Note: the PDK is modified. The flow below ran on ASAP7 with modified .lib files, in which the cells' delays, pin capacitances and power were randomly rescaled. The results are therefore not those of the original ASAP7. The other PDK files (.lef, .gds, wire RC) are unchanged.

<file path="config.mk">
export PLATFORM = asap7
export DESIGN_NAME = wb_queue
export DESIGN_NICKNAME = d
export VERILOG_FILES = /design/src/rtl/wb_queue.sv
export SDC_FILE = /design/constraint.sdc
export NUM_CORES = 1
export LEC_CHECK = 0
export ABC_AREA = 1
export ABC_CLOCK_PERIOD_IN_PS = 520
export BUFFER_PORTS_ARGS = -buffer_cell BUFx2_ASAP7_75t_R
export CORE_MARGIN = 2
export CORE_UTILIZATION = 62
export CORNER = TC
export CTS_CLUSTER_DIAMETER = 30
export DETAILED_ROUTE_END_ITERATION = 8
export HOLD_SLACK_MARGIN = 6.0
export PLACE_DENSITY = 0.88
export SLEW_MARGIN = 10
export SYNTH_ARGS = -nofsm -noshare
export SYNTH_HDL_FRONTEND = slang
export SYNTH_SLANG_ARGS = --single-unit
export TC_NLDM_LIB_FILES = /design/modified/asap7sc7p5t_AO_RVT_TT_nldm_211120.lib /design/modified/asap7sc7p5t_INVBUF_RVT_TT_nldm_220122.lib /design/modified/asap7sc7p5t_OA_RVT_TT_nldm_211120.lib /design/modified/asap7sc7p5t_SIMPLE_RVT_TT_nldm_211120.lib /design/modified/asap7sc7p5t_SEQ_RVT_TT_nldm_220123.lib
export TNS_END_PERCENT = 50
</file>
<file path="constraint.sdc">
# times in ps, capacitances in fF
create_clock -name clk -period 520 [get_ports clk]
set_input_delay 52 -clock clk [delete_from_list [all_inputs] [get_ports clk]]
set_output_delay 52 -clock clk [all_outputs]
set_load 0.5 [all_outputs]
</file>
<file path="src/rtl/wb_queue.sv">
// wb_queue: regfile writeback merger with MDU result buffer and forwarding; optional lookup enabled by WBQ_FWD_EN
module wb_queue #(
  parameter int DEPTH = 4
) (
  input  logic        clk,
  input  logic        rst,
  input  logic        pipe_we,
  input  logic [4:0]  pipe_waddr,
  input  logic [31:0] pipe_wdata,
  input  logic        mdu_valid,
  input  logic [4:0]  mdu_waddr,
  input  logic [31:0] mdu_wdata,
  output logic        mdu_ready,
  output logic        we,
  output logic [4:0]  waddr,
  output logic [31:0] wdata,
  input  logic [4:0]  raddr1,
  input  logic [4:0]  raddr2,
  output logic        fwd_hit1,
  output logic        fwd_hit2,
  output logic [31:0] fwd_data1,
  output logic [31:0] fwd_data2
);
  localparam int AW = $clog2(DEPTH);
  logic [4:0]    q_addr [DEPTH];
  logic [31:0]   q_data [DEPTH];
  logic [DEPTH-1:0] q_live;
  logic [AW-1:0] rd_ptr, wr_ptr;
  logic [AW:0]   count;
  logic          pipe_ok, head_live, deq, enq;
  assign pipe_ok   = pipe_we && pipe_waddr != 5'd0;
  assign head_live = q_live[rd_ptr];
  assign mdu_ready = count < (AW+1)'(DEPTH);
  // dead heads need no output slot, so they retire even under a pipeline write
  assign deq       = count != '0 && (!head_live || !pipe_ok);
  assign enq       = mdu_valid && mdu_ready && mdu_waddr != 5'd0;
  // queue control: cancel matching entries, then the same-edge MDU entry lands live
  always_ff @(posedge clk or negedge rst)
    if (!rst) begin
      q_live <= '0;
      rd_ptr <= '0;
      wr_ptr <= '0;
      count  <= '0;
    end else begin
      for (int i = 0; i < DEPTH; i++)
        if (pipe_ok && q_addr[i] == pipe_waddr) q_live[i] <= 1'b0;
      if (deq) rd_ptr <= rd_ptr + AW'(1);
      if (enq) begin
        q_live[wr_ptr] <= 1'b1;
        wr_ptr         <= wr_ptr + AW'(1);
      end
      count <= count + (AW+1)'(enq) - (AW+1)'(deq);
    end
  // payload storage needs no reset; only entries covered by count are ever read
  always_ff @(posedge clk)
    if (enq) begin
      q_addr[wr_ptr] <= mdu_waddr;
      q_data[wr_ptr] <= mdu_wdata;
    end
  // regfile write register: pipeline first, then a live FIFO head, else idle with held address/data
  always_ff @(posedge clk or negedge rst)
    if (!rst) begin
      we    <= 1'b0;
      waddr <= '0;
      wdata <= '0;
    end else if (pipe_ok) begin
      we    <= 1'b1;
      waddr <= pipe_waddr;
      wdata <= pipe_wdata;
    end else if (deq && head_live) begin
      we    <= 1'b1;
      waddr <= q_addr[rd_ptr];
      wdata <= q_data[rd_ptr];
    end else
      we <= 1'b0;
`ifdef WBQ_FWD_EN
  logic [AW-1:0] idx;
  // lookup: output register first, then FIFO oldest-to-youngest so the youngest live match wins
  always_comb begin
    fwd_hit1  = we && raddr1 != 5'd0 && waddr == raddr1;
    fwd_data1 = fwd_hit1 ? wdata : 32'd0;
    fwd_hit2  = we && raddr2 != 5'd0 && waddr == raddr2;
    fwd_data2 = fwd_hit2 ? wdata : 32'd0;
    idx       = '0;
    for (int i = 0; i < DEPTH; i++) begin
      idx = rd_ptr + AW'(i);
      if ((AW+1)'(i) < count && q_live[idx] && raddr1 != 5'd0 && q_addr[idx] == raddr1) begin
        fwd_hit1  = 1'b1;
        fwd_data1 = q_data[idx];
      end
      if ((AW+1)'(i) < count && q_live[idx] && raddr2 != 5'd0 && q_addr[idx] == raddr2) begin
        fwd_hit2  = 1'b1;
        fwd_data2 = q_data[idx];
      end
    end
  end
`else
  logic fwd_unused;
  assign fwd_unused = ^{raddr1, raddr2};
  assign fwd_hit1   = 1'b0;
  assign fwd_hit2   = 1'b0;
  assign fwd_data1  = 32'd0;
  assign fwd_data2  = 32'd0;
`endif
endmodule

</file>
<file path="asap7_excerpts/config.mk">
# Excerpt of asap7/config.mk
# The design's config.mk overrides what is set with ?=.
export DONT_USE_CELLS          = *x1p*_ASAP7* *xp*_ASAP7*
export DONT_USE_CELLS          += SDF* ICG*
export IO_PLACER_H             ?= M4
export IO_PLACER_V             ?= M5
export MIN_ROUTING_LAYER       ?= M2
export MIN_CLK_ROUTING_LAYER   ?= M4
export MAX_ROUTING_LAYER       ?= M7
</file>
<file path="asap7_excerpts/tech.lef">
# Excerpt of asap7/lef/asap7_tech_1x_201209.lef
LAYER M1
  TYPE ROUTING ;
  DIRECTION VERTICAL ;
  PITCH 0.036 ;
  WIDTH 0.018 ;
END M1
LAYER M2
  TYPE ROUTING ;
  DIRECTION HORIZONTAL ;
  WIDTH 0.018 ;
  PITCH 0.045 0.036 ;
END M2
LAYER M3
  TYPE ROUTING ;
  DIRECTION VERTICAL ;
  PITCH 0.036 ;
  WIDTH 0.018 ;
END M3
LAYER M4
  TYPE ROUTING ;
  DIRECTION HORIZONTAL ;
  PITCH 0.048 ;
  WIDTH 0.024 ;
END M4
LAYER M5
  TYPE ROUTING ;
  DIRECTION VERTICAL ;
  PITCH 0.048 ;
  WIDTH 0.024 ;
END M5
LAYER M6
  TYPE ROUTING ;
  DIRECTION HORIZONTAL ;
  PITCH 0.064 ;
  WIDTH 0.032 ;
END M6
LAYER M7
  TYPE ROUTING ;
  DIRECTION VERTICAL ;
  PITCH 0.064 ;
  WIDTH 0.032 ;
  TYPE ROUTING ;
  DIRECTION VERTICAL ;
END M7
# Excerpt of asap7/lef/asap7sc7p5t_28_R_1x_220121a.lef
SITE asap7sc7p5t
  CLASS CORE ;
  SIZE 0.054 BY 0.270 ;
END asap7sc7p5t
</file>
<file path="asap7_excerpts/setRC.tcl">
# Excerpt of asap7/setRC.tcl
# kohm/um and fF/um, for estimates until the routed wires are extracted.
set_layer_rc -layer M2 -resistance 4.62311E-02 -capacitance 1.84542E-01
set_layer_rc -layer M3 -resistance 3.63251E-02 -capacitance 1.53955E-01
set_layer_rc -layer M4 -resistance 2.03083E-02 -capacitance 1.89434E-01
set_layer_rc -layer M5 -resistance 1.93005E-02 -capacitance 1.71593E-01
set_layer_rc -layer M6 -resistance 1.18619E-02 -capacitance 1.76146E-01
set_layer_rc -layer M7 -resistance 1.25311E-02 -capacitance 1.47030E-01
set_wire_rc -signal -resistance 3.23151E-02 -capacitance 1.73323E-01
set_wire_rc -clock -resistance 5.13971E-02 -capacitance 1.44549E-01
</file>
<file path="asap7_excerpts/modified/cells.lib">
/* modified .lib (not the original values) */
/* Excerpt of the modified library that the flow read. It holds, for a selection of cell families,
   the type with the most total area after synthesis of the first run. It also covers part of the
   worst setup path after layout of the first run. Delay tables are given for some arcs of that
   path, cut to the rows and columns near its slews and loads. Where several tables fit an arc's
   edges, the slowest sets its delay; tables that set no delay on this path are left out. Further
   tables are examples, with their first few index points only. All files have the units and
   conditions of the first. Other cells, attributes and tables are omitted. */
/* /design/modified/asap7sc7p5t_AO_RVT_TT_nldm_211120.lib (modified) */
library (asap7sc7p5t_AO_RVT_TT_nldm_211120) {
  delay_model : table_lookup;
  capacitive_load_unit (1,ff);
  leakage_power_unit : "1pW";
  time_unit : "1ps";
  voltage_unit : "1V";
  nom_voltage : 0.7;
  lu_table_template (delay_template_7x7_x1) {
    variable_1 : input_net_transition;
    variable_2 : total_output_net_capacitance;
  }
  power_lut_template (power_template_7x7_x1) {
    variable_1 : input_transition_time;
    variable_2 : total_output_net_capacitance;
  }
  cell (AO21x1_ASAP7_75t_R) {
    area : 0.08748;
    leakage_power () {
      value : 144.386;
    }
    pin (Y) {
      direction : output;
      function : "(A1 * A2) + (B)";
      internal_power () {
        related_pin : "B";
        when : "(!A1 * !A2)";
        rise_power (power_template_7x7_x1) {
          index_1 ("5, 10");
          index_2 ("0.72, 1.44");
          values ( \
            "0.0849005, 0.0883058", \
            "0.0814061, 0.0846191" \
          );
        }
      }
    }
    pin (A1) {
      direction : input;
      capacitance : 0.461501;
      rise_capacitance : 0.461501;
      fall_capacitance : 0.454408;
    }
    pin (A2) {
      direction : input;
      capacitance : 0.473117;
      rise_capacitance : 0.473117;
      fall_capacitance : 0.472776;
    }
    pin (B) {
      direction : input;
      capacitance : 0.473712;
      rise_capacitance : 0.468543;
      fall_capacitance : 0.473712;
    }
  }
  cell (AOI21x1_ASAP7_75t_R) {
    area : 0.11664;
    pin (Y) {
      direction : output;
      function : "(!A1 * !B) + (!A2 * !B)";
      timing () {
        related_pin : "B";
        timing_sense : negative_unate;
        timing_type : combinational;
        when : "(A1 * !A2)";
        cell_rise (delay_template_7x7_x1) {
          index_1 ("5, 10, 20");
          index_2 ("0.72, 1.44");
          values ( \
            "7.9126, 10.1407", \
            "9.05066, 11.3192", \
            "11.4581, 13.8008" \
          );
        }
      }
    }
    pin (A1) {
      direction : input;
      capacitance : 0.923392;
      rise_capacitance : 0.912029;
      fall_capacitance : 0.923392;
    }
    pin (A2) {
      direction : input;
      capacitance : 0.79953;
      rise_capacitance : 0.79953;
      fall_capacitance : 0.798846;
    }
    pin (B) {
      direction : input;
      capacitance : 0.941527;
      rise_capacitance : 0.941527;
      fall_capacitance : 0.939892;
    }
  }
}
/* /design/modified/asap7sc7p5t_INVBUF_RVT_TT_nldm_220122.lib (modified) */
library (asap7sc7p5t_INVBUF_RVT_TT_nldm_211120) {
  lu_table_template (delay_template_7x7_x1) {
    variable_1 : input_net_transition;
    variable_2 : total_output_net_capacitance;
  }
  cell (BUFx2_ASAP7_75t_R) {
    area : 0.0729;
    leakage_power () {
      value : 128.24;
    }
    pin (Y) {
      direction : output;
      function : "A";
    }
    pin (A) {
      direction : input;
      capacitance : 0.496879;
      rise_capacitance : 0.496879;
      fall_capacitance : 0.496834;
    }
  }
  cell (BUFx3_ASAP7_75t_R) {
    area : 0.08748;
    pin (Y) {
      direction : output;
      function : "A";
      timing () {
        related_pin : "A";
        timing_sense : positive_unate;
        timing_type : combinational;
        cell_fall (delay_template_7x7_x1) {
          index_1 ("10, 20, 40");
          index_2 ("11.52, 23.04, 46.08");
          values ( \
            "25.4169, 35.8288, 56.3877", \
            "28.2704, 38.6727, 59.21", \
            "33.7145, 44.0187, 64.5211" \
          );
        }
      }
    }
    pin (A) {
      direction : input;
      capacitance : 0.585519;
      rise_capacitance : 0.585519;
      fall_capacitance : 0.585496;
    }
  }
  cell (INVx1_ASAP7_75t_R) {
    area : 0.04374;
    leakage_power () {
      value : 78.273;
    }
    pin (Y) {
      direction : output;
      function : "!A";
      timing () {
        related_pin : "A";
        timing_sense : negative_unate;
        timing_type : combinational;
        cell_rise (delay_template_7x7_x1) {
          index_1 ("5, 10");
          index_2 ("0.72, 1.44");
          values ( \
            "5.38758, 7.67618", \
            "6.7855, 9.0604" \
          );
        }
      }
    }
    pin (A) {
      direction : input;
      capacitance : 0.576533;
      rise_capacitance : 0.576533;
      fall_capacitance : 0.576272;
    }
  }
}
/* /design/modified/asap7sc7p5t_OA_RVT_TT_nldm_211120.lib (modified) */
library (asap7sc7p5t_OA_RVT_TT_nldm_211120) {
  lu_table_template (delay_template_7x7_x1) {
    variable_1 : input_net_transition;
    variable_2 : total_output_net_capacitance;
  }
  cell (OA21x2_ASAP7_75t_R) {
    area : 0.10206;
    leakage_power () {
      value : 145.814;
    }
    pin (Y) {
      direction : output;
      function : "(A1 * B) + (A2 * B)";
      timing () {
        related_pin : "A1";
        timing_sense : positive_unate;
        timing_type : combinational;
        cell_rise (delay_template_7x7_x1) {
          index_1 ("5, 10");
          index_2 ("1.44, 2.88");
          values ( \
            "23.1384, 27.184", \
            "24.8068, 28.8496" \
          );
        }
      }
    }
    pin (A1) {
      direction : input;
      capacitance : 0.460388;
      rise_capacitance : 0.45413;
      fall_capacitance : 0.460388;
    }
    pin (A2) {
      direction : input;
      capacitance : 0.48546;
      rise_capacitance : 0.484657;
      fall_capacitance : 0.48546;
    }
    pin (B) {
      direction : input;
      capacitance : 0.475303;
      rise_capacitance : 0.475303;
      fall_capacitance : 0.469042;
    }
  }
}
/* /design/modified/asap7sc7p5t_SIMPLE_RVT_TT_nldm_211120.lib (modified) */
library (asap7sc7p5t_SIMPLE_RVT_TT_nldm_211120) {
  lu_table_template (delay_template_7x7_x1) {
    variable_1 : input_net_transition;
    variable_2 : total_output_net_capacitance;
  }
  power_lut_template (power_template_7x7_x1) {
    variable_1 : input_transition_time;
    variable_2 : total_output_net_capacitance;
  }
  cell (AND2x2_ASAP7_75t_R) {
    area : 0.08748;
    leakage_power () {
      value : 185.735;
    }
    pin (Y) {
      direction : output;
      function : "(A * B)";
      timing () {
        related_pin : "A";
        timing_sense : positive_unate;
        timing_type : combinational;
        cell_rise (delay_template_7x7_x1) {
          index_1 ("5, 10");
          index_2 ("1.44, 2.88");
          values ( \
            "14.7162, 17.4298", \
            "15.6335, 18.339" \
          );
        }
      }
    }
    pin (A) {
      direction : input;
      capacitance : 0.502659;
      rise_capacitance : 0.502659;
      fall_capacitance : 0.488907;
    }
    pin (B) {
      direction : input;
      capacitance : 0.547375;
      rise_capacitance : 0.547066;
      fall_capacitance : 0.547375;
    }
  }
  cell (FAx1_ASAP7_75t_R) {
    area : 0.20412;
    leakage_power () {
      value : 229.164;
    }
    pin (CON) {
      direction : output;
      function : "(!A * !B) + (!A * !CI) + (!B * !CI)";
      timing () {
        related_pin : "A";
        timing_sense : negative_unate;
        timing_type : combinational;
        cell_rise (delay_template_7x7_x1) {
          index_1 ("5, 10, 20");
          index_2 ("0.72, 1.44");
          values ( \
            "16.5149, 21.3595", \
            "17.8905, 22.7814", \
            "20.3521, 25.2368" \
          );
        }
      }
    }
    pin (SN) {
      direction : output;
      function : "(A * B * !CI) + (A * !B * CI) + (!A * B * CI) + (!A * !B * !CI)";
    }
    pin (A) {
      direction : input;
      capacitance : 1.84523;
      rise_capacitance : 1.84152;
      fall_capacitance : 1.84523;
    }
    pin (B) {
      direction : input;
      capacitance : 2.01668;
      rise_capacitance : 2.01582;
      fall_capacitance : 2.01668;
    }
    pin (CI) {
      direction : input;
      capacitance : 1.5094;
      rise_capacitance : 1.50722;
      fall_capacitance : 1.5094;
    }
  }
  cell (NAND2x1_ASAP7_75t_R) {
    area : 0.08748;
    leakage_power () {
      value : 66.6019;
    }
    pin (Y) {
      direction : output;
      function : "(!A) + (!B)";
      timing () {
        related_pin : "B";
        timing_sense : negative_unate;
        timing_type : combinational;
        cell_rise (delay_template_7x7_x1) {
          index_1 ("5, 10, 20");
          index_2 ("2.88, 5.76, 11.52");
          values ( \
            "10.7533, 17.8715, 31.9907", \
            "11.8062, 18.9672, 33.1029", \
            "14.0439, 21.1732, 35.3938" \
          );
        }
      }
    }
    pin (A) {
      direction : input;
      capacitance : 0.960478;
      rise_capacitance : 0.960478;
      fall_capacitance : 0.925352;
    }
    pin (B) {
      direction : input;
      capacitance : 0.960621;
      rise_capacitance : 0.959178;
      fall_capacitance : 0.960621;
    }
  }
  cell (NAND3x1_ASAP7_75t_R) {
    area : 0.16038;
    pin (Y) {
      direction : output;
      function : "(!A) + (!B) + (!C)";
      timing () {
        related_pin : "C";
        timing_sense : negative_unate;
        timing_type : combinational;
        cell_fall (delay_template_7x7_x1) {
          index_1 ("10, 20, 40");
          index_2 ("0.72, 1.44");
          values ( \
            "6.32977, 7.60523", \
            "7.39431, 8.7787", \
            "8.83543, 10.3981" \
          );
        }
      }
    }
    pin (A) {
      direction : input;
      capacitance : 1.25477;
      rise_capacitance : 1.25372;
      fall_capacitance : 1.25477;
    }
    pin (B) {
      direction : input;
      capacitance : 1.22252;
      rise_capacitance : 1.22252;
      fall_capacitance : 1.17095;
    }
    pin (C) {
      direction : input;
      capacitance : 1.17176;
      rise_capacitance : 1.17176;
      fall_capacitance : 1.11533;
    }
  }
  cell (NOR2x1_ASAP7_75t_R) {
    area : 0.08748;
    leakage_power () {
      value : 86.9866;
    }
    pin (Y) {
      direction : output;
      function : "(!A * !B)";
      timing () {
        related_pin : "B";
        timing_sense : negative_unate;
        timing_type : combinational;
        cell_fall (delay_template_7x7_x1) {
          index_1 ("40, 80");
          index_2 ("0.72, 1.44");
          values ( \
            "9.31976, 11.9404", \
            "12.3149, 15.8359" \
          );
        }
      }
      internal_power () {
        related_pin : "B";
        rise_power (power_template_7x7_x1) {
          index_1 ("5, 10, 20");
          index_2 ("0.72, 1.44, 2.88");
          values ( \
            "0.239485, 0.244179, 0.247551", \
            "0.231893, 0.239114, 0.241118", \
            "0.226679, 0.230527, 0.234803" \
          );
        }
      }
    }
    pin (A) {
      direction : input;
      capacitance : 1.02139;
      rise_capacitance : 0.983018;
      fall_capacitance : 1.02139;
    }
    pin (B) {
      direction : input;
      capacitance : 1.03752;
      rise_capacitance : 1.03752;
      fall_capacitance : 1.035;
    }
  }
  cell (OR2x2_ASAP7_75t_R) {
    area : 0.08748;
    leakage_power () {
      value : 145.68;
    }
    pin (Y) {
      direction : output;
      function : "(A) + (B)";
      timing () {
        related_pin : "A";
        timing_sense : positive_unate;
        timing_type : combinational;
        cell_rise (delay_template_7x7_x1) {
          index_1 ("5, 10, 20");
          index_2 ("1.44, 2.88");
          values ( \
            "17.7556, 20.9932", \
            "19.4486, 22.7015", \
            "22.6801, 25.891" \
          );
        }
      }
    }
    pin (A) {
      direction : input;
      capacitance : 0.577657;
      rise_capacitance : 0.564822;
      fall_capacitance : 0.577657;
    }
    pin (B) {
      direction : input;
      capacitance : 0.593671;
      rise_capacitance : 0.593671;
      fall_capacitance : 0.592297;
    }
  }
  cell (TIEHIx1_ASAP7_75t_R) {
    area : 0.04374;
    leakage_power () {
      value : 0.955748;
    }
    pin (H) {
      direction : output;
      function : "1";
    }
  }
  cell (XOR2x2_ASAP7_75t_R) {
    area : 0.16038;
    leakage_power () {
      value : 241.688;
    }
    pin (Y) {
      direction : output;
      function : "(A * !B) + (!A * B)";
      timing () {
        related_pin : "A";
        timing_sense : positive_unate;
        timing_type : combinational;
        when : "!B";
        cell_rise (delay_template_7x7_x1) {
          index_1 ("5, 10");
          index_2 ("1.44, 2.88");
          values ( \
            "15.0063, 17.5513", \
            "15.7921, 18.3354" \
          );
        }
      }
    }
    pin (A) {
      direction : input;
      capacitance : 1.04055;
      rise_capacitance : 0.948236;
      fall_capacitance : 1.04055;
    }
    pin (B) {
      direction : input;
      capacitance : 1.0984;
      rise_capacitance : 1.0984;
      fall_capacitance : 1.0897;
    }
  }
}
/* /design/modified/asap7sc7p5t_SEQ_RVT_TT_nldm_220123.lib (modified) */
library (asap7sc7p5t_SEQ_RVT_TT_nldm_220123) {
  lu_table_template (delay_template_7x7) {
    variable_1 : input_net_transition;
    variable_2 : total_output_net_capacitance;
  }
  power_lut_template (passive_power_template_7x1) {
    variable_1 : input_transition_time;
  }
  cell (DFFASRHQNx1_ASAP7_75t_R) {
    area : 0.37908;
    pin (QN) {
      direction : output;
      function : "IQN";
      timing () {
        related_pin : "CLK";
        timing_sense : non_unate;
        timing_type : rising_edge;
        cell_fall (delay_template_7x7) {
          index_1 ("10, 20, 40");
          index_2 ("0.72, 1.44, 2.88");
          values ( \
            "45.9236, 50.8792, 58.6036", \
            "48.7774, 53.7344, 61.4603", \
            "53.5867, 58.5496, 66.2778" \
          );
        }
      }
    }
    pin (CLK) {
      direction : input;
      capacitance : 0.509189;
      rise_capacitance : 0.509189;
      fall_capacitance : 0.507206;
    }
    pin (D) {
      direction : input;
      capacitance : 0.617847;
      rise_capacitance : 0.617847;
      fall_capacitance : 0.614631;
    }
    pin (RESETN) {
      direction : input;
      capacitance : 0.813769;
      rise_capacitance : 0.813769;
      fall_capacitance : 0.811056;
    }
    pin (SETN) {
      direction : input;
      capacitance : 1.1874;
      rise_capacitance : 1.18496;
      fall_capacitance : 1.1874;
    }
    ff (IQN,IQNN) {
      clear : "!SETN";
      clocked_on : "CLK";
      next_state : "!D";
      preset : "!RESETN";
    }
  }
  cell (DFFHQNx1_ASAP7_75t_R) {
    area : 0.2916;
    leakage_power () {
      value : 197.574;
    }
    pin (QN) {
      direction : output;
      function : "IQN";
    }
    pin (CLK) {
      direction : input;
      capacitance : 0.52221;
      rise_capacitance : 0.521914;
      fall_capacitance : 0.52221;
      internal_power () {
        when : "(!D * !QN)";
        fall_power (passive_power_template_7x1) {
          index_1 ("5, 10, 20");
          values ( \
            "0.372994, 0.370763, 0.366929" \
          );
        }
      }
    }
    pin (D) {
      direction : input;
      capacitance : 0.614704;
      rise_capacitance : 0.614704;
      fall_capacitance : 0.611277;
    }
    ff (IQN,IQNN) {
      clocked_on : "CLK";
      next_state : "!D";
    }
  }
}
</file>
(results with the modified .lib)
# After elaboration in Yosys (flattened, before gate mapping)
# Memories as Yosys holds them, arrays and structs flattened.
# Index checks and enable logic that the tools add are counted.
[word_totals] in_bits=88 ramBits=148 ff_bits=49 memories=2
[classes] n_eq_ne=4 n_mux=17 n_addsub=4 n_lt_le_gt_ge=4 n_reduce_logical=17 bitwise=1
[mem_list] memory="q_data" words=4 width=32 read_ports=1 rd_ports_with_merged_regs=0 write_ports=1 line_no="26" source="logic [31:0] q_data [DEPTH];"
[mem_list] memory="q_addr" words=4 width=5 read_ports=5 rd_ports_with_merged_regs=0 write_ports=1 line_no="25" source="logic [4:0] q_addr [DEPTH];"
[ops] operator="32-bit two-way mux" n=2
[ops] operator="5-bit == test" n=4
[ops] operator="1-bit logical AND" n=10
[ops] operator="1-bit two-way mux" n=10
[ops] operator="5-bit two-way mux" n=2
[ops] operator="5-bit nonzero test" n=2
[ops] operator="2-bit by 3-bit less-than comparator with 1-bit output, second input constant" n=2
[ops] operator="2-bit by 1-bit adder with 2-bit output, second input constant" n=2
[ops] operator="4-bit two-way mux" n=1
[ops] operator="4-bit OR" n=1
[ops] operator="3-bit by 1-bit adder with 3-bit output" n=1
[ops] operator="3-bit less-than comparator, second input constant" n=1
[ops] operator="3-bit nonzero test" n=1
[ops] operator="3-bit by 1-bit subtractor with 3-bit output" n=1
[ops] operator="1-bit binary-select mux with 2-bit select" n=1
[ops] operator="1-bit demux with 2-bit select" n=1
[ops] operator="2-bit by 1-bit >= comparator with 1-bit output, second input constant" n=1
[ops] operator="1-bit logical NOT" n=2
[ops] operator="2-bit nonzero test" n=1
[ops] operator="1-bit logical OR" n=1

# Depth between registers and ports, before layout
# Gate-level depths: netlist of the first run.
[logic_depth] ltp_word=8 mapped_depth=11 mapped_depth_nobuf=11

# Least setup slack after synthesis of the first run
# No wires, ideal clock.
[synth_path] kind="reg2reg" start="register rd_ptr[1]" end="register count[1]" stages_incl_launch_ff=10 setup_time_ps=16.1 arrival_ps=199.8 required_time_ps=503.9 slack_ps=304.1 n_path_buf=0 cell_sequence="DFFASRHQNx1 > INVx1 > AOI21x1 > NAND2x1 > NAND2x1 > AOI21x1 > NAND2x1 > AOI21x1 > FAx1 > INVx1"
[synth_via] elab_chain_len=6
[synth_lines] item="start: declaration" line_no="28" source="logic [AW-1:0] rd_ptr, wr_ptr;"
[synth_lines] item="start signal: assignment" line_no="47" source="if (deq) rd_ptr <= rd_ptr + AW'(1);"
[synth_lines] item="1-bit binary-select mux with 2-bit select" line_no="32" source="assign head_live = q_live[rd_ptr];"
[synth_lines] item="1-bit two-way mux (implied by the code)" line_no="32"
[synth_lines] item="1-bit logical NOT" line_no="35" source="assign deq = count != '0 && (!head_live || !pipe_ok);"
[synth_lines] item="1-bit logical OR" line_no="35"
[synth_lines] item="1-bit logical AND" line_no="35"
[synth_lines] item="3-bit by 1-bit subtractor with 3-bit output" line_no="52" source="count <= count + (AW+1)'(enq) - (AW+1)'(deq);"
[synth_lines] item="end signal: assignment" line_no="52"
[synth_lines] item="end: declaration" line_no="29" source="logic [AW:0] count;"
# Every way passes these cells. The select of a mux whose other input is x is not followed.
# A chain may end at the register's enable or synchronous reset.

# Worst setup path in the final report of the first run
[layout_path] start="register rd_ptr[1]" end="register wdata[23]"
[layout_via] elab_chain_len=7 elab_cells_between_ends=10 classes_between="mux (4); reduce/logical (5); memory (1)"
[layout_lines] item="1-bit binary-select mux with 2-bit select" line_no="32"
[layout_lines] item="1-bit two-way mux (implied by the code)" line_no="32"
[layout_lines] item="1-bit logical NOT" line_no="35"
[layout_lines] item="1-bit logical OR" line_no="35"
[layout_lines] item="1-bit logical AND" line_no="35"
[layout_lines] item="1-bit logical AND" line_no="70" source="end else if (deq && head_live) begin"
[layout_lines] item="2-bit nonzero test (no line)"
[layout_lines] item="end signal: assignment" line_no="69" source="wdata <= pipe_wdata;"
[layout_lines] item="end signal: assignment" line_no="73" source="wdata <= q_data[rd_ptr];"
[layout_lines] item="end: declaration" line_no="16" source="output logic [31:0] wdata,"
# Parallel ways exist; a longest one is shown, timed or not. The select of a mux whose other input is x is not followed.

# Use of the excerpt's cells after synthesis of the first run
[synth_cells_by_type] lib_cell="DFFHQNx1" n=148 total_area_um2=43.157
[synth_cells_by_type] lib_cell="AO21x1" n=277 total_area_um2=24.232
[synth_cells_by_type] lib_cell="DFFASRHQNx1" n=49 total_area_um2=18.575
[synth_cells_by_type] lib_cell="NOR2x1" n=185 total_area_um2=16.184
[synth_cells_by_type] lib_cell="AOI21x1" n=82 total_area_um2=9.564
[synth_cells_by_type] lib_cell="INVx1" n=215 total_area_um2=9.404
[synth_cells_by_type] lib_cell="BUFx2" n=122 total_area_um2=8.894
[synth_cells_by_type] lib_cell="NAND2x1" n=86 total_area_um2=7.523
[synth_cells_by_type] lib_cell="XOR2x2" n=23 total_area_um2=3.689
[synth_cells_by_type] lib_cell="AND2x2" n=37 total_area_um2=3.237
[synth_cells_by_type] lib_cell="OA21x2" n=14 total_area_um2=1.429
[synth_cells_by_type] lib_cell="BUFx3" n=10 total_area_um2=0.875
[synth_cells_by_type] lib_cell="NAND3x1" n=2 total_area_um2=0.321
[synth_cells_by_type] lib_cell="OR2x2" n=3 total_area_um2=0.262
[synth_cells_by_type] lib_cell="FAx1" n=1 total_area_um2=0.204
[synth_cells_by_type] lib_cell="TIEHIx1" n=1 total_area_um2=0.044
[synth_cells_by_type] lib_cell="other types (11)" n=30 total_area_um2=3.922
[synth_cells_by_type] lib_cell="total" n=1285 total_area_um2=151.515

# Worst setup path after layout of the first run, arc by arc
# With extracted wires. A load is pins plus wire; the timer also models wire resistance, so a delay can differ from the table's value at that load.
[layout_launch] kind="reg2reg" launch_clk_at_ps=66.5
[layout_arcs] lib_cell="DFFASRHQNx1" arc="CLK to QN" edge_in_out="rise to fall" wire_delay_in_ps=0.0 in_slew_ps=14.7 load_cap_fF=1.24 arc_delay_ps=50.8
[layout_arcs] lib_cell="BUFx3" arc="A to Y" edge_in_out="fall to fall" wire_delay_in_ps=0.1 in_slew_ps=21.8 load_cap_fF=32.23 arc_delay_ps=44.6
[layout_arcs] lib_cell="NAND2x1" arc="A to Y" edge_in_out="fall to rise" wire_delay_in_ps=1.3 in_slew_ps=69.4 load_cap_fF=1.22 arc_delay_ps=19.0
[layout_arcs] lib_cell="NAND3x1" arc="C to Y" edge_in_out="rise to fall" wire_delay_in_ps=0.1 in_slew_ps=19.2 load_cap_fF=1.01 arc_delay_ps=7.8
[layout_arcs] lib_cell="NAND2x1" arc="B to Y" edge_in_out="fall to rise" wire_delay_in_ps=0.1 in_slew_ps=12.7 load_cap_fF=3.41 arc_delay_ps=13.5
[layout_arcs] lib_cell="NAND2x1" arc="B to Y" edge_in_out="rise to fall" wire_delay_in_ps=0.5 in_slew_ps=23.2 load_cap_fF=2.76 arc_delay_ps=11.2
[layout_arcs] lib_cell="NAND2x2" arc="B to Y" edge_in_out="fall to rise" wire_delay_in_ps=0.2 in_slew_ps=14.5 load_cap_fF=48.46 arc_delay_ps=45.4
[layout_arcs] lib_cell="BUFx6f" arc="A to Y" edge_in_out="rise to rise" wire_delay_in_ps=2.1 in_slew_ps=157.8 load_cap_fF=32.01 arc_delay_ps=46.0
[layout_arcs] lib_cell="NOR2x1" arc="B to Y" edge_in_out="rise to fall" wire_delay_in_ps=10.1 in_slew_ps=56.8 load_cap_fF=1.02 arc_delay_ps=11.8
[layout_arcs] lib_cell="AOI21x1" arc="B to Y" edge_in_out="fall to rise" wire_delay_in_ps=0.1 in_slew_ps=12.2 load_cap_fF=1.02 arc_delay_ps=10.5
[layout_path_end] arrival_ps=341.9 required_time_ps=569.5 slack_ps=227.6

(results with the modified .lib)
==> results of run 1 <==
logic make-up after synthesis:
kind of cell | synth area share
adders and majority gates | 0.001347
AOI/OAI and AO/OA | 0.2344
DFF | 0.4074
buffers and inverters | 0.1405
other | 0.0005774
and+or+nand+nor | 0.1914
xor gates and xnor gates | 0.02435
area by class of cell:
cell class	instances	area (um2)
tie	115	5.030
timing repair buffer	133	9.987
multi-input combinational	725	68.41
clock inverter	11	0.9185
inverter	217	9.579
fill	1325	76.65
tap	114	3.324
clock buffer	21	3.718
sequential	197	61.73
Yosys cell counts, types with 4 or more instances:
cell type	n	share of area
AND2x2	37	0.021
AND3x1	8	0.0046
AO21x1	277	0.16
AOI21x1	82	0.063
BUFx2	122	0.059
BUFx3	10	0.0058
BUFx4f	5	0.0038
BUFx6f	4	0.0038
DFFASRHQNx1	49	0.12
DFFHQNx1	148	0.28
INVx1	215	0.062
NAND2x1	86	0.050
NOR2x1	185	0.11
OA21x2	14	0.0094
XOR2x2	23	0.024
state kept, by name, summed over array words and instances, names as in the netlist:
| name | cells |
|---|---|
| wr_ptr | 2 |
| we | 1 |
| q_live | 4 |
| q_data | 128 |
| waddr | 5 |
| q_addr | 20 |
| rd_ptr | 2 |
| wdata | 32 |
| count | 3 |
worst reg2reg max path, delay by kind of cell (launching register included):
kind	cells	stage delay [ps]
DFF	1	51
and+or+nand+nor	6	121
AOI/OAI and AO/OA	1	11
buffers and inverters	2	93
where the power goes:
group | internal [W] | total (W) | switching (W) | leakage [nW]
Combinational | 0.000436 | 0.000972 | 0.000536 | 77.6
Sequential | 0.000539 | 0.000655 | 0.000116 | 36.7
Clock | 0.000125 | 0.000294 | 0.000169 | 6.69
metrics by stage:
| stage | power [W] | hold slack, ps | utilization |
|---|---|---|---|
| after detailed placement | 0.001634 | 47.13 | 0.6589 |
| after floorplan | 0.001530 | 34.01 | - |
| final | 0.001921 | 8.805 | 0.6798 |
| after global placement | 0.001617 | 46.48 | 0.6589 |
| after global routing | 0.002012 | 6.068 | 0.6798 |
| after CTS | 0.001930 | 7.459 | 0.6795 |
final timing paths:
path,start,end,slack (ps),cells after the start
worst max register to register,rd_ptr[1]$_DFFE_PN0P_,wdata[23]$_DFFE_PN0P_,228,9
worst min register to register,q_addr[0][3]$_DFFE_PP_,q_addr[0][3]$_DFFE_PP_,47,1
min in group asynchronous,rst,wdata[18]$_DFFE_PN0P_,27,1
worst min-delay path,pipe_wdata[12],wdata[12]$_DFFE_PN0P_,9,4
worst max-delay path,rd_ptr[1]$_DFFE_PN0P_,wdata[23]$_DFFE_PN0P_,228,9
max in group asynchronous,rst,wdata[10]$_DFFE_PN0P_,444,1
layer usage:
metal	global-route usage	vias up	share of wire	wire length, um
M1	-	4017	-	-
M2	0.1880	5097	0.36	994
M4	0.02676	138	0.10	280
M3	0.1780	573	0.49	1354
M6	0	0	0	0
M7	0	-	0	0
M5	0.03089	2	0.056	155
==> results.cfg, run 1 <==
[timing]
min_period_over_period = 0.5624
slew_headroom = 0.3303
hold_viol = 0
finalClockSkew_ps = 5.235
fin_ws_ps = 227.6
worst_pin_slew_ps = 214.3
fin_setup_tns_ps = 0
drv_slew = 0
final-setup-viol-count = 0
grt_setup_unrepaired = false
finalCriticalPeriod_ps = 292.5
clock.fmax_ghz = 3.419

[placed_design]
dp_cells = 1496
place_ws_ps = 216.6
placed_area_um2 = 157.7
port_buffers = 116
dpl.hpwl_um = 1879
gp_congestion = 0.5439

[synthesis]
synthFlopType = DFFHQNx1
synth_seq_cells = 197
ys_types = 27
ys_seq_area_frac = 0.4074
syn-cell-area_um2 = 151.5
syn_avg_cell_area_um2 = 0.1179
netlist_instances = 1285
async_flop_share = 0.2487
ys.warnings.count = 1

[layout]
layout_commonest_cell = AO21x1
drive_gt1_frac = 0.1741
fin_cells = 1533
num-nets-final = 1495
final_cell_mix = AO21x1 (277), INVx1 (214), NOR2x1 (185), DFFHQNx1 (148), BUFx2 (123)
area_growth_syn_to_layout_pct = 7.381
final_area_um2 = 162.7
antenna_cells = 0

[cts]
cts_tree = done
clock_path_buffers = 2
clk_latency_ps = 67
cts_hold_buffers = 4
clkTransAtPathRegs_ps = 18
cts_resized = 0
cts_setup_buffers = 0
ctsHtreeMaxLevel = 4
cts_inserted_buffers = 17
clkSinkCount = 197
clockRootBuffer = BUFx4

[min_path]
hold_path.class = in2reg

[setup_path]
crit_path_frequent_cell = NAND2x1
crit_required_ps = 569
path_max_fanout = 42
max_stage_delay_ps = 51
startpoint_type = flip-flop
critPathTopFamily = simple AND/OR/NAND/NOR gates
worst-setup-path-type = reg2reg
crit_slowest_cell = DFFASRHQNx1
cp-end-kind = flip-flop
cp.arrival_ps = 342
path_buf_inv = 2
cp_cell_sequence = BUFx3 > NAND2x1 > NAND3x1 > NAND2x1 > NAND2x1 > NAND2x2 > BUFx6f > NOR2x1 > AOI21x1

[power_and_ir_drop]
leakagePower_nw = 120.9
powerDensity_nw_per_um2 = 11810
vdd_drop_max_mv = 3.811

[die]
die_area_um2 = 385.4
ios = 193
die_w_um = 19.63
die_y_um = 19.63
fp-row-count = 57
placeableCoreArea_um2 = 239.3
initial_core_util = 0.6330

[route]
routed_wl_um = 2784
avgViaCountPerCell = 6.410
ant_nets = 0
first_iter_violations = 221
num_vias = 9827
wl_per_cell_um = 1.816
drt_first_pass_iters = 4
drc = 0

[global_route]
grt_pass1_vias = 9394
grt_use_total = 0.08696
globalRouteOverflowTotal = 0
grt_max_degree = 78
grt_first_pass_wirelength_um = 4471

[status]
outcome = finished clean

[flow_run]
maxCapViolCount = 0
No activity file was read; power rests on OpenSTA's default activity.
==> run 2, diff against run 1 <==
Settings changed: ABC_CLOCK_PERIOD_IN_PS 520 to 290, CORE_UTILIZATION 62 to 58, PLACE_DENSITY 0.88 to 0.83.
Clock period 520 ps to 290 ps, I/O delays scaled along.
(results with the modified .lib)
==> run 2 against run 1 <==
Via count grew 7.5%. Non-clock buffer count grew 134. Final cell count grew 9.0%. Clock skew grew 0.92 ps. Total power grew 87%. Fmax grew 16%. Core utilization grew 0.65 points. Worst setup slack lost 190 ps. Critical path depth shrank 2. Count of clock-buffer cells in the layout shrank 4. Critical path type unchanged. Largest cell class unchanged. Largest power group unchanged.
==> results.cfg, run 2 (synthesized netlist as in run 1, its figures left out) <==
[timing]
drv_slew = 0
grt_setup_unrepaired = false
fin_setup_tns_ps = 0
min_period_over_period = 0.8666
hold_viol = 0
clock.fmax_ghz = 3.979
worst_pin_slew_ps = 130.8
final-setup-viol-count = 0
finalClockSkew_ps = 6.153
slew_headroom = 0.5911
finalCriticalPeriod_ps = 251.3

[layout]
area_growth_syn_to_layout_pct = 16.11
final_util = 0.6863
largest_reg_flops = 128
antenna_cells = 0
final_cell_mix = AO21x1 (277), BUFx2 (240), INVx1 (214), NOR2x1 (185), DFFHQNx1 (148)
drive_gt1_frac = 0.2453
largestRegisters = q_data x128, wdata x32, q_addr x20
layout_commonest_cell = AO21x1
num-nets-final = 1629
max_flop_register = q_data
fin_cells = 1671

[placed_design]
gp_congestion = 0.5555
dp_cells = 1515
dpl.hpwl_um = 2059
port_buffers = 116

[setup_path]
startpoint_type = flip-flop
cp.arrival_ps = 302
worst-setup-path-type = reg2reg
path_max_fanout = 25
reg2reg_slack_ps = 39
crit_required_ps = 341
cp-end-kind = flip-flop
reg2reg_depth = 7
r2r-start = rd_ptr[0]$_DFFE_PN0P_
rr_endpoint = wdata[29]$_DFFE_PN0P_

[power_and_ir_drop]
leakagePower_nw = 134.3
powerDensity_nw_per_um2 = 20440
vdd_drop_max_mv = 7.424

[die]
die_y_um = 20.16
die_area_um2 = 406.5
placeableCoreArea_um2 = 256.3
ios = 193
fp-row-count = 59
initial_core_util = 0.5911
die_w_um = 20.16

[cts]
cts_setup_buffers = 0
cts_resized = 0
cts_inserted_buffers = 17
clockRootBuffer = BUFx4
clk_latency_ps = 69
clock_path_buffers = 2
ctsHtreeMaxLevel = 4
cts_tree = done
clkSinkCount = 197
clkTransAtPathRegs_ps = 18

[global_route]
globalRouteOverflowTotal = 0
grt_use_total = 0.09015
grt_first_pass_wirelength_um = 4929
grt_max_degree = 63
grt_pass1_vias = 10169

[route]
wl_per_cell_um = 1.823
routed_wl_um = 3046
routed.top_layer = M5
avgViaCountPerCell = 6.324
drc = 0
num_vias = 10567
ant_nets = 0
first_iter_violations = 233
dr_wl_m4_um = 286
drt_first_pass_iters = 3
routed-wl-m3_um = 1521
drt-m2-wl_um = 1095

[flow_run]
maxCapViolCount = 0

[min_path]
hold_depth = 5
min_from = mdu_wdata[9]
hold_path.class = in2reg
holdPathEnd = q_data[3][9]$_DFFE_PP_

[status]
outcome = finished clean
run 2: changes by cell type in the layout (fill, tap and decap cells not counted), moves of 2 or more:
| cell | delta |
|---|---|
| BUFx3 | +6 |
| CKINVDCx8 | +3 |
| BUFx6f | +9 |
| INVx3 | -2 |
| CKINVDCx6p67 | +4 |
| CKINVDCx11 | +2 |
| BUFx4 | -2 |
| BUFx2 | +117 |
| INVx2 | -3 |
run 2: critical path, stage by stage (launching register included):
cell and delay [ps]:
DFFASRHQNx1 84, INVx2 44, BUFx3 35, AO21x1 19, AO21x1 19, NAND2x1 8
AOI21x1 7, AOI21x1 11
run 2: layout make-up:
class	instances	area, um2
Clock inverter	15	3.864
Inverter	217	9.579
Multi-Input combinational cell	725	68.41
Tap cell	118	3.441
Fill cell	1306	80.42
Tie cell	115	5.030
Timing Repair Buffer	267	20.50
Sequential cell	197	61.73
Clock buffer	17	3.368
run 2: timing repair:
item / in CTS / in global routing
hold endpoints to repair: 209 / 2
hold buffers: 122 / 2
endpoints found under the setup margin: 0 / 0
run 2: how the worst max path moves through the flow:
stage | startpoint | end | slack [ps] | cells past startpoint
floorplan | rd_ptr[1]$_DFFE_PN0P_ | count[1]$_DFF_PN0_ | 74 | 9
global route | rd_ptr[0]$_DFFE_PN0P_ | wdata[16]$_DFFE_PN0P_ | 30 | 7
CTS | rd_ptr[0]$_DFFE_PN0P_ | wdata[0]$_DFFE_PN0P_ | 41 | 7
global placement | rd_ptr[0]$_DFFE_PN0P_ | wdata[16]$_DFFE_PN0P_ | 47 | 7
detailed placement | rd_ptr[0]$_DFFE_PN0P_ | wdata[0]$_DFFE_PN0P_ | 43 | 7
finish | rd_ptr[0]$_DFFE_PN0P_ | wdata[29]$_DFFE_PN0P_ | 39 | 7
run 2: power by group:
part	switching [W]	internal, W	total [W]
Combinational	0.000985	0.000823	0.00181
Clock	0.000372	0.000235	0.000607
Sequential	0.000215	0.000966	0.00118
run 2: per-stage QoR:
step	total power, W	instance area (um2)	setup slack [ps]	hold WS, ps
2_1_floorplan	0.002743	156.5	74.06	11.01
3_3_place_gp	0.002939	159.7	46.64	47.01
3_5_place_dp	0.002972	159.7	43.43	47.25
4_1_cts	0.003606	175.8	41.40	6.627
5_1_grt	0.003759	175.9	29.76	6.053
6_report	0.003596	175.9	38.69	7.742
run 2: per-layer routing:
metal	global-route usage	vias up
M1	-	4285
M2	0.1957	5563
M3	0.1912	583
M4	0.02313	136
M5	0.02745	0
M6	0	0
M7	0	-
==> run 3, diff against run 2 <==
Settings changed: ABC_CLOCK_PERIOD_IN_PS 290 to 320, CORE_UTILIZATION 58 to 62, MAX_ROUTING_LAYER set to M5, PLACE_DENSITY 0.83 to 0.88, REMOVE_ABC_BUFFERS set to 1.
Clock period 290 ps to 320 ps, I/O delays scaled along.
(results with the modified .lib)
==> run 3 against run 2 <==
Global-route usage is 3.4 points higher. First-iteration DRC count rose by 1.3%. Count of clock-buffer cells in the layout is 5 higher. Largest power group unchanged.
==> results.cfg, run 3 (synthesized netlist as in run 1, its figures left out) <==
[status]
outcome = finished clean

[layout]
final_util = 0.7201
layout_commonest_cell = AO21x1
max_flop_register = q_data
final_area_um2 = 172.4
drive_gt1_frac = 0.2403
num-nets-final = 1620
largestRegisters = q_data x128, wdata x32, q_addr x20
final_cell_mix = AO21x1 (277), BUFx2 (236), INVx1 (215), NOR2x1 (185), DFFHQNx1 (148)
fin_cells = 1658
antenna_cells = 0
fill_cells = 1160
largest_reg_flops = 128
area_growth_syn_to_layout_pct = 13.75

[route]
drc = 0
routed_wl_um = 3031
ant_nets = 0
avgViaCountPerCell = 6.344
first_iter_violations = 236
drt_first_pass_iters = 6
wl_per_cell_um = 1.828
num_vias = 10519

[timing]
fin_hold_ws_ps = 8.074
finalClockSkew_ps = 7.518
drv_slew = 0
hold_viol = 0
finalCriticalPeriod_ps = 263.4
worst_pin_slew_ps = 214.1
min_period_over_period = 0.8232
fin_ws_ps = 56.57
slew_headroom = 0.3309
grt_setup_unrepaired = false
clock.fmax_ghz = 3.796
final-setup-viol-count = 0

[global_route]
grt_pass1_vias = 10113
grt_use_total = 0.1238
grt_max_degree = 51
grt_first_pass_wirelength_um = 4871
globalRouteOverflowTotal = 0

[cts]
cts_tree = done
cts_setup_buffers = 0
ctsHtreeMaxLevel = 4
cts_hold_buffers = 111
clock_path_buffers = 2
clkSinkCount = 197
clockRootBuffer = BUFx4
clk_latency_ps = 69
clkTransAtPathRegs_ps = 14
cts_resized = 0
cts_inserted_buffers = 17

[placed_design]
gp_congestion = 0.5989
dp_cells = 1509
dpl.hpwl_um = 2010
placed_area_um2 = 159.0
place_ws_ps = 65.57
port_buffers = 116

[setup_path]
critPathTopFamily = simple AND/OR/NAND/NOR gates
crit_slowest_cell = DFFASRHQNx1
cp_cell_sequence = BUFx3 > NAND2x1 > NAND2x1 > NAND2x1 > NAND2x1 > NAND2x2 > BUFx6f > NOR2x1 > AOI21x1
crit_required_ps = 370
path_buf_inv = 2
path_max_fanout = 23
cp-end-kind = flip-flop
reg2reg_depth = 9
startpoint_type = flip-flop
rr_endpoint = wdata[17]$_DFFE_PN0P_
r2r-start = rd_ptr[1]$_DFFE_PN0P_
max_stage_delay_ps = 71
reg2reg_slack_ps = 57
worst-setup-path-type = reg2reg
cp.arrival_ps = 314
crit_path_frequent_cell = NAND2x1

[min_path]
hold_depth = 5
min_from = pipe_wdata[26]
hold_path.class = in2reg
holdPathEnd = wdata[26]$_DFFE_PN0P_

[die]
die_area_um2 = 385.4
fp-row-count = 57
ios = 193
die_y_um = 19.63
die_w_um = 19.63
placeableCoreArea_um2 = 239.3
initial_core_util = 0.6330

[power_and_ir_drop]
powerDensity_nw_per_um2 = 18470
vdd_drop_max_mv = 8.497
leakagePower_nw = 129.9

[flow_run]
maxCapViolCount = 0
run 3: cell types whose count changed in the layout (fill, tap and decap cells not counted), sizes merged:
cell / before / now
INV: 223 / 226
BUF: 284 / 280
CKINVDC: 9 / 1
run 3: cell type report:
class	count	area, um2	area share
clock buffer	22	3.791	0.02199
clock inverter	10	1.079	0.006260
inverter	217	9.579	0.05558
multi-input combinational	725	68.41	0.3969
sequential	197	61.73	0.3582
tap	114	3.324	0.01929
tie	115	5.030	0.02919
timing repair buffer	258	19.41	0.1126
run 3: worst reg2reg max path: stages (launching register included):
cell and delay [ps]:
DFFASRHQNx1 71, BUFx3 30, NAND2x1 11, NAND2x1 6
NAND2x1 13, NAND2x1 11, NAND2x2 35, BUFx6f 37
NOR2x1 20, AOI21x1 10
run 3: report_power, final:
group          internal, W  total (W)  leakage, nW  switching, W
Clock             0.000205   0.000484         6.69      0.000279
Combinational     0.000739    0.00163         86.6      0.000894
Sequential        0.000877    0.00107         36.7      0.000190
run 3: worst max path at each step:
stage | slack (ps) | start | to | depth (start not counted)
after global placement | 68 | rd_ptr[1]$_DFFE_PN0P_ | wdata[19]$_DFFE_PN0P_ | 9
after global routing | 51 | rd_ptr[1]$_DFFE_PN0P_ | wdata[19]$_DFFE_PN0P_ | 9
final | 57 | rd_ptr[1]$_DFFE_PN0P_ | wdata[17]$_DFFE_PN0P_ | 9
after detailed placement | 66 | rd_ptr[1]$_DFFE_PN0P_ | wdata[28]$_DFFE_PN0P_ | 9
after floorplan | -155 | rd_ptr[0]$_DFFE_PN0P_ | wdata[31]$_DFFE_PN0P_ | 6
after CTS | 63 | rd_ptr[1]$_DFFE_PN0P_ | wdata[28]$_DFFE_PN0P_ | 9
run 3: metrics by stage:
stage                     power [W]  setup TNS (ps)
after floorplan            0.002397           -6295
after global placement     0.002652               0
after detailed placement   0.002681               0
after CTS                  0.003182               0
after global routing       0.003325               0
final                      0.003184               0
run 3: layer usage:
metal / global-route usage / up-vias / wire length, um
M5: 0.03213 / 0 / 153
M1: - / 4267 / -
M7: - / - / 0
M4: 0.02474 / 139 / 307
M3: 0.1970 / 635 / 1491
M2: 0.2080 / 5478 / 1078
M6: - / 0 / 0
